$ cat src/rtl/mem_sram_pkg.sv
`default_nettype none
// ============================================================================
// Module      : mem_sram_pkg
// Description : Shared types and helpers for the SRAM read-modify-write front end.
// Revision    : 1.0 - initial release
// ============================================================================
package mem_sram_pkg;

    localparam int unsigned c_RMW_CNT_W = 16;

    typedef enum logic [1:0] {
        IDLE     = 2'd0,
        RMW_WAIT = 2'd1,
        RMW_WR   = 2'd2
    } rmw_state_e;

    typedef enum logic [1:0] {
        ReqRead   = 2'd0,
        ReqFullWr = 2'd1,
        ReqNullWr = 2'd2,
        ReqPartWr = 2'd3
    } req_class_e;

    // Takes the mask already reduced, so the helper stays independent of Dw.
    function automatic req_class_e classify_req(input logic we,
                                                input logic mask_ones,
                                                input logic mask_zero);
        req_class_e cls;
        if (!we) begin
            cls = ReqRead;
        end else if (mask_ones) begin
            cls = ReqFullWr;
        end else if (mask_zero) begin
            cls = ReqNullWr;
        end else begin
            cls = ReqPartWr;
        end
        return cls;
    endfunction

endpackage
`default_nettype wire

$ cat src/rtl/mem_sram_lat_pipe.sv
`default_nettype none
// ============================================================================
// Module      : mem_sram_lat_pipe
// Description : Fixed-depth valid/tag shift register tracking macro read returns.
// Revision    : 1.0 - initial release
// ============================================================================
module mem_sram_lat_pipe #(
    parameter int unsigned DEPTH = 1,
    parameter int unsigned TAG_W = 1
) (
    input  logic             clk,
    input  logic             rst,
    input  logic             i_valid,
    input  logic [TAG_W-1:0] i_tag,
    output logic             o_valid,
    output logic [TAG_W-1:0] o_tag
);

    logic [DEPTH-1:0]            r_valid;
    logic [DEPTH-1:0][TAG_W-1:0] r_tag;

    generate
        if (DEPTH == 1) begin : g_single
            always_ff @(posedge clk or posedge rst) begin
                if (rst) begin
                    r_valid <= '0;
                    r_tag   <= '0;
                end else begin
                    r_valid <= i_valid;
                    r_tag   <= i_tag;
                end
            end
        end else begin : g_shift
            always_ff @(posedge clk or posedge rst) begin
                if (rst) begin
                    r_valid <= '0;
                    r_tag   <= '0;
                end else begin
                    r_valid <= {r_valid[DEPTH-2:0], i_valid};
                    r_tag   <= {r_tag[DEPTH-2:0], i_tag};
                end
            end
        end
    endgenerate

    assign o_valid = r_valid[DEPTH-1];
    assign o_tag   = r_tag[DEPTH-1];

endmodule
`default_nettype wire

$ cat src/rtl/mem_sram_rmw_ctrl.sv
`default_nettype none
// ============================================================================
// Module      : mem_sram_rmw_ctrl
// Description : SRAM front end turning partially masked writes into RMW on a
//               maskless single-port macro.
// Revision    : 1.0 - initial release
// ============================================================================
module mem_sram_rmw_ctrl
    import mem_sram_pkg::*;
#(
    parameter int unsigned Depth   = 2048,
    parameter int unsigned Dw      = 32,
    parameter int unsigned Aw      = $clog2(Depth),
    parameter int unsigned SramLat = 1
) (
    input  logic                   clk_i,
    input  logic                   rst_i,
    input  logic                   req_i,
    output logic                   gnt_o,
    input  logic                   we_i,
    input  logic [Aw-1:0]          addr_i,
    input  logic [Dw-1:0]          wdata_i,
    input  logic [Dw-1:0]          wmask_i,
    output logic                   rvalid_o,
    output logic [Dw-1:0]          rdata_o,
    output logic                   sram_ren_o,
    output logic                   sram_wen_o,
    output logic [Aw-1:0]          sram_addr_o,
    output logic [Dw-1:0]          sram_wdata_o,
    input  logic [Dw-1:0]          sram_rdata_i,
    output logic [c_RMW_CNT_W-1:0] rmw_cnt_o
);

    localparam logic [c_RMW_CNT_W-1:0] c_CNT_ONE = {{(c_RMW_CNT_W-1){1'b0}}, 1'b1};

    rmw_state_e             r_state;
    logic [Aw-1:0]          r_addr;
    logic [Dw-1:0]          r_wdata;
    logic [Dw-1:0]          r_mask;
    logic [c_RMW_CNT_W-1:0] r_rmw_cnt;

    req_class_e w_class;
    logic       w_accept;
    logic       w_rd;
    logic       w_full_wr;
    logic       w_part_wr;
    logic       w_rmw_wr;
    logic       w_head_valid;
    logic       w_head_rmw;

    assign gnt_o     = (r_state == IDLE) & ~rst_i;
    assign w_accept  = req_i & gnt_o;
    assign w_class   = classify_req(we_i, &wmask_i, ~|wmask_i);
    assign w_rd      = w_accept & (w_class == ReqRead);
    assign w_full_wr = w_accept & (w_class == ReqFullWr);
    assign w_part_wr = w_accept & (w_class == ReqPartWr);
    assign w_rmw_wr  = (r_state == RMW_WR);

    // The RMW read shares the macro read port with plain reads.
    assign sram_ren_o = w_rd | w_part_wr;
    assign sram_wen_o = w_full_wr | w_rmw_wr;

    always_comb begin
        sram_addr_o  = '0;
        sram_wdata_o = '0;
        if (w_rmw_wr) begin
            sram_addr_o  = r_addr;
            sram_wdata_o = (sram_rdata_i & ~r_mask) | (r_wdata & r_mask);
        end else if (w_rd | w_part_wr | w_full_wr) begin
            sram_addr_o = addr_i;
            if (w_full_wr) begin
                sram_wdata_o = wdata_i;
            end
        end
    end

    always_ff @(posedge clk_i or posedge rst_i) begin
        if (rst_i) begin
            r_state   <= IDLE;
            r_addr    <= '0;
            r_wdata   <= '0;
            r_mask    <= '0;
            r_rmw_cnt <= '0;
        end else begin
            case (r_state)
                IDLE: begin
                    if (w_part_wr) begin
                        r_addr  <= addr_i;
                        r_wdata <= wdata_i;
                        r_mask  <= wmask_i;
                        r_state <= (SramLat == 1) ? RMW_WR : RMW_WAIT;
                    end
                end
                RMW_WAIT: r_state <= RMW_WR;
                RMW_WR: begin
                    if (!(&r_rmw_cnt)) begin
                        r_rmw_cnt <= r_rmw_cnt + c_CNT_ONE;
                    end
                    r_state <= IDLE;
                end
                default: r_state <= IDLE;
            endcase
        end
    end

    // Tag marks RMW reads so their returning data never shows up as rvalid.
    mem_sram_lat_pipe #(
        .DEPTH (SramLat),
        .TAG_W (1)
    ) u_lat_pipe (
        .clk     (clk_i),
        .rst     (rst_i),
        .i_valid (w_rd | w_part_wr),
        .i_tag   (w_part_wr),
        .o_valid (w_head_valid),
        .o_tag   (w_head_rmw)
    );

    assign rvalid_o  = w_head_valid & ~w_head_rmw;
    assign rdata_o   = rvalid_o ? sram_rdata_i : '0;
    assign rmw_cnt_o = r_rmw_cnt;

endmodule
`default_nettype wire

$ cat config.mk
export PLATFORM = asap7
export DESIGN_NAME = mem_sram_rmw_ctrl
export DESIGN_NICKNAME = d
export VERILOG_FILES = /design/src/rtl/mem_sram_pkg.sv /design/src/rtl/mem_sram_lat_pipe.sv /design/src/rtl/mem_sram_rmw_ctrl.sv
export SDC_FILE = /design/constraint.sdc
export NUM_CORES = 1
export LEC_CHECK = 0
export ABC_CLOCK_PERIOD_IN_PS = 1100
export BUFFER_PORTS_ARGS = -buffer_cell BUFx2_ASAP7_75t_R
export CORE_ASPECT_RATIO = 1.2
export CORE_MARGIN = 1.5
export CORE_UTILIZATION = 50
export CORNER = BC
export DETAILED_ROUTE_END_ITERATION = 7
export PLACE_DENSITY = 0.81
export SLEW_MARGIN = 25
export SYNTH_ARGS = -nofsm -noshare
export SYNTH_HDL_FRONTEND = slang
export SYNTH_SLANG_ARGS = --single-unit
export TNS_END_PERCENT = 20
$ cat constraint.sdc
# times in ps, capacitances in fF
create_clock -name clk_i -period 1100 [get_ports clk_i]
set_clock_uncertainty 20 [all_clocks]
set_input_delay 55 -clock clk_i [delete_from_list [all_inputs] [get_ports clk_i]]
set_output_delay 55 -clock clk_i [all_outputs]
set_load 2 [all_outputs]
==> impl_metrics.prom <==
# TYPE chip_impl_metric gauge
chip_impl_metric{name="place_congestion",unit=""} 0.559
chip_impl_metric{name="cts_sink_count",unit=""} 94
chip_impl_metric{name="crit_path_depth",unit=""} 7
chip_impl_info{name="final_cell_mix",value="BUFx2, DFFASRHQNx1, TIEHIx1, OA21x2, NAND2x1"} 1
chip_impl_metric{name="gr-usage-m4",unit="%"} 3.74
chip_impl_metric{name="wirelength",unit="µm"} 2070
chip_impl_info{name="timing.critical_path.from",value="r_state[1]$_DFFE_PP0P_"} 1
chip_impl_metric{name="synth.distinct_cells",unit=""} 27
chip_impl_metric{name="hold-path-cell-count",unit=""} 2
chip_impl_metric{name="groute.layer.m2.usage",unit="%"} 21.1
chip_impl_info{name="criticalPathCategory",value="flip-flop to output port"} 1
chip_impl_metric{name="global_route_wire_length_before_repair",unit="µm"} 3230
chip_impl_info{name="cp-endpoint",value="sram_ren_o"} 1
chip_impl_info{name="cpMaxStageDelayCell",value="AO211x2"} 1
chip_impl_metric{name="die_h",unit="µm"} 16.7
chip_impl_info{name="end_kind",value="output port"} 1
chip_impl_metric{name="critical_path_required",unit="ps"} 1025
chip_impl_metric{name="clk-insertion-delay-late",unit="ps"} 49
chip_impl_metric{name="p_per_area",unit="mW/mm²"} 3340
chip_impl_metric{name="ctsHtreeMaxLevel",unit=""} 3
chip_impl_metric{name="ant_nets",unit=""} 0
chip_impl_info{name="r2r_start",value="r_state[1]$_DFFE_PP0P_"} 1
chip_impl_metric{name="routed-wl-m3",unit="µm"} 1020
chip_impl_metric{name="tightestPinTransition",unit="ps"} 232
chip_impl_metric{name="pwr-share-clk",unit="%"} 21.9
chip_impl_metric{name="reg2reg_slack",unit="ps"} 661
chip_impl_metric{name="finalWorstSetupSlack",unit="ps"} 602
chip_impl_metric{name="dr_wl_m4",unit="µm"} 233
chip_impl_metric{name="ir_drop",unit="µV"} 1070
chip_impl_metric{name="setup_viol",unit=""} 0
chip_impl_metric{name="synth_warnings",unit=""} 1
chip_impl_metric{name="layout-drive-gt1-share",unit="%"} 50.9
chip_impl_info{name="most_instantiated_flip_flop_cell_in_the_synthesis_netlist",value="DFFASRHQNx1"} 1
chip_impl_metric{name="grt_use_m3",unit="%"} 21.0
chip_impl_metric{name="asyncSetResetFlopFracSynth",unit="%"} 100
chip_impl_metric{name="synth.top_cell.area_share",unit="%"} 45.6
chip_impl_metric{name="final_period_minus_worst_setup_slack",unit="ps"} 498
chip_impl_metric{name="post-cts-setup-buffers",unit=""} 0
chip_impl_metric{name="core-area",unit="µm²"} 154
chip_impl_info{name="post-synth-top-area-cell",value="DFFASRHQNx1"} 1
chip_impl_metric{name="detailedRoute.firstPassIterationCount",unit=""} 3
chip_impl_metric{name="timing.critical_path.slowest_cell_delay",unit="ps"} 92
chip_impl_metric{name="p_int",unit="µW"} 232
chip_impl_metric{name="buffer_ports.inserted",unit=""} 205
chip_impl_metric{name="worst_slew_margin_rel",unit="%"} 27.5
chip_impl_info{name="regToRegEndpoint",value="r_wdata[7]$_DFFE_PP0P_"} 1
chip_impl_metric{name="power.share.sequential",unit="%"} 46.8
chip_impl_metric{name="die_width",unit="µm"} 14.4
chip_impl_info{name="grt.busiest_layer",value="M2"} 1
chip_impl_metric{name="detail_route.drc_violations",unit=""} 0
chip_impl_metric{name="design.portCount",unit=""} 206
chip_impl_info{name="synthTopCellsByArea",value="DFFASRHQNx1, OA21x2, NAND2x1"} 1
chip_impl_metric{name="num_antenna_cells",unit=""} 0
chip_impl_metric{name="fin_setup_tns",unit="ps"} 0
chip_impl_metric{name="grt_usage",unit="%"} 10.2
chip_impl_metric{name="first_global_vias",unit=""} 6301
chip_impl_metric{name="route.detailed.vias_per_inst",unit=""} 6.73
chip_impl_metric{name="hold_violations",unit=""} 0
chip_impl_metric{name="timing.critical_path.arrival",unit="ps"} 423
chip_impl_metric{name="floorplan.initialDensity",unit="%"} 50.9
chip_impl_metric{name="die-area",unit="µm²"} 241
chip_impl_metric{name="gr-total-overflow",unit=""} 0
chip_impl_metric{name="synth_seq_cells",unit=""} 94
chip_impl_metric{name="num-nets-final",unit=""} 1006
chip_impl_metric{name="p_leak",unit="µW"} 0.0556
chip_impl_metric{name="whs",unit="ps"} 3.48
chip_impl_metric{name="final_max_slew_viol_count",unit=""} 0
chip_impl_metric{name="areaGrowthSynthToFinish",unit="%"} 32.8
chip_impl_metric{name="critPathBufInv",unit=""} 3
chip_impl_metric{name="power_share_of_the_combinational_group",unit="%"} 31.3
chip_impl_metric{name="drt_iter0_markers",unit=""} 209
chip_impl_info{name="rsz0062_at_grt",value="false"} 1
chip_impl_metric{name="max-clock-path-buffers",unit=""} 2
chip_impl_metric{name="cts.reportedPaths.clkPinSlew",unit="ps"} 20
chip_impl_metric{name="final.period_utilization",unit="%"} 45.3
chip_impl_metric{name="achievable-frequency",unit="MHz"} 2010
chip_impl_metric{name="cts_stage_hold_buffer_count",unit=""} 49
chip_impl_metric{name="n_fill_cell",unit=""} 770
chip_impl_info{name="holdCritPathClass",value="primary input to flip-flop"} 1
chip_impl_metric{name="reg2regPathDepth",unit=""} 7
chip_impl_info{name="cts_tree",value="built"} 1
chip_impl_metric{name="grt_max_degree",unit=""} 74
chip_impl_info{name="path_cells",value="BUFx3 -> AND3x1 -> NAND2x1 -> AO211x2 -> INVx1 -> AO21x1 -> BUFx2"} 1
chip_impl_info{name="cts_root_buffer",value="BUFx4"} 1
chip_impl_info{name="cp_launch_type",value="flip-flop"} 1
chip_impl_info{name="layout_commonest_cell",value="BUFx2"} 1
chip_impl_metric{name="synthesis.area",unit="µm²"} 78.2
chip_impl_metric{name="maxCapViolations",unit=""} 0
chip_impl_metric{name="drt-wirelength-per-cell",unit="µm"} 2.07
chip_impl_metric{name="crit_path_max_fanout",unit=""} 69
chip_impl_metric{name="vias",unit=""} 6730
chip_impl_info{name="crit_family",value="buffers and inverters"} 1
chip_impl_metric{name="dpl_worst_slack",unit="ps"} 634
chip_impl_metric{name="syn-mean-instance-area",unit="µm²"} 0.141
chip_impl_metric{name="total_switching_power",unit="µW"} 114
chip_impl_metric{name="std_cell_rows",unit=""} 50
chip_impl_metric{name="detail_route.wirelength.m2",unit="µm"} 679
chip_impl_metric{name="postSynthCellCount",unit=""} 555
chip_impl_metric{name="numCtsBuffers",unit=""} 9
chip_impl_metric{name="cts_resized",unit=""} 0
chip_impl_metric{name="synth.yosys.seq_area_share",unit="%"} 45.6
chip_impl_info{name="status",value="finished clean"} 1
chip_impl_metric{name="power.switching_fraction",unit="%"} 32.9
chip_impl_metric{name="place_hpwl",unit="µm"} 1510
through the flow:
stage | utilization (%) | instance area, µm² | instances | power (µW)
3_5_place_dp | 63.5 | 97.6 | 921 | 268
2_1_floorplan | - | 82.3 | 648 | 241
4_1_cts | 66.9 | 103 | 986 | 345
3_3_place_gp | 63.5 | 97.6 | 921 | 266
6_report | 67.5 | 104 | 1000 | 346
5_1_grt | 67.5 | 104 | 1000 | 357
cells in the mapped netlist, types with 8 or more instances:
master and count:
OR2x2 15, OA211x2 32, DFFASRHQNx1 94, OA21x2 78, BUFx2 28, AND3x1 34, OR3x1 36, INVx1 34
AND2x2 36, XNOR2x2 8, NAND2x1 66, NOR2x1 39, AO32x1 11
flip-flops by register name (all words and copies together) (netlist names):
register / count
r_addr: 11
u_lat_pipe.o_valid: 1
u_lat_pipe.o_tag: 1
rmw_cnt_o: 16
r_wdata: 32
r_mask: 32
r_state: 1
worst reg2reg max path: stages (launching register included):
cell         delay (ps)
DFFASRHQNx1          45
BUFx3                40
AND3x1               60
NAND2x1              13
AO211x2              82
BUFx3                84
NAND2x1              64
OA21x2               20
routing by layer:
layer  vias to the layer above  part of all wire, %
M7                           -                    0
M6                           0                    0
M5                           0                  6.4
M4                         133                   11
M3                         521                   49
M2                        3575                   33
M1                        2501                    -
cell type report:
cell class | count | area [µm²] | share of cell area [%]
sequential | 94 | 35.6 | 34.3
tie | 94 | 4.11 | 3.96
tap | 100 | 2.92 | 2.81
inverter | 34 | 1.50 | 1.45
clock buffer | 12 | 1.30 | 1.25
clock inverter | 4 | 0.365 | 0.351
multi-input combinational | 391 | 38.2 | 36.8
timing repair buffer | 271 | 19.8 | 19.1
power groups by stage:
stage | sequential, µW | clock, µW | combinational, µW
global placement | 164 | 0 | 101
global route | 163 | 80.1 | 114
finish | 162 | 75.9 | 108
floorplan | 163 | 0 | 77.9
CTS | 162 | 76.1 | 107
detailed placement | 165 | 0 | 102
cells by family (layout without fill, tap and decap cells):
logic type / count (synthesis) / in the layout / share of synthesized area, %
other: 1 / 94 / 0.0559
XOR/XNOR: 8 / 8 / 1.64
AO/OA/AOI/OAI: 130 / 130 / 18.0
AND/OR/NAND/NOR: 253 / 253 / 29.2
flip-flops: 94 / 94 / 45.6
buffers and inverters: 69 / 321 / 5.52
worst min path at each step:
stage | startpoint | endpoint | slack, ps
after global routing | wmask_i[1] | r_mask[1]$_DFFE_PP0P_ | 0.1
after CTS | wmask_i[31] | r_mask[31]$_DFFE_PP0P_ | 0.005
after detailed placement | rmw_cnt_o[15]$_DFFE_PP0P_ | rmw_cnt_o[15]$_DFFE_PP0P_ | 20
after global placement | rmw_cnt_o[15]$_DFFE_PP0P_ | rmw_cnt_o[15]$_DFFE_PP0P_ | 19
final | wmask_i[1] | r_mask[1]$_DFFE_PP0P_ | 3
after floorplan | rmw_cnt_o[15]$_DFFE_PP0P_ | rmw_cnt_o[15]$_DFFE_PP0P_ | 18
Note: power is estimated with default switching activity, not from simulation.
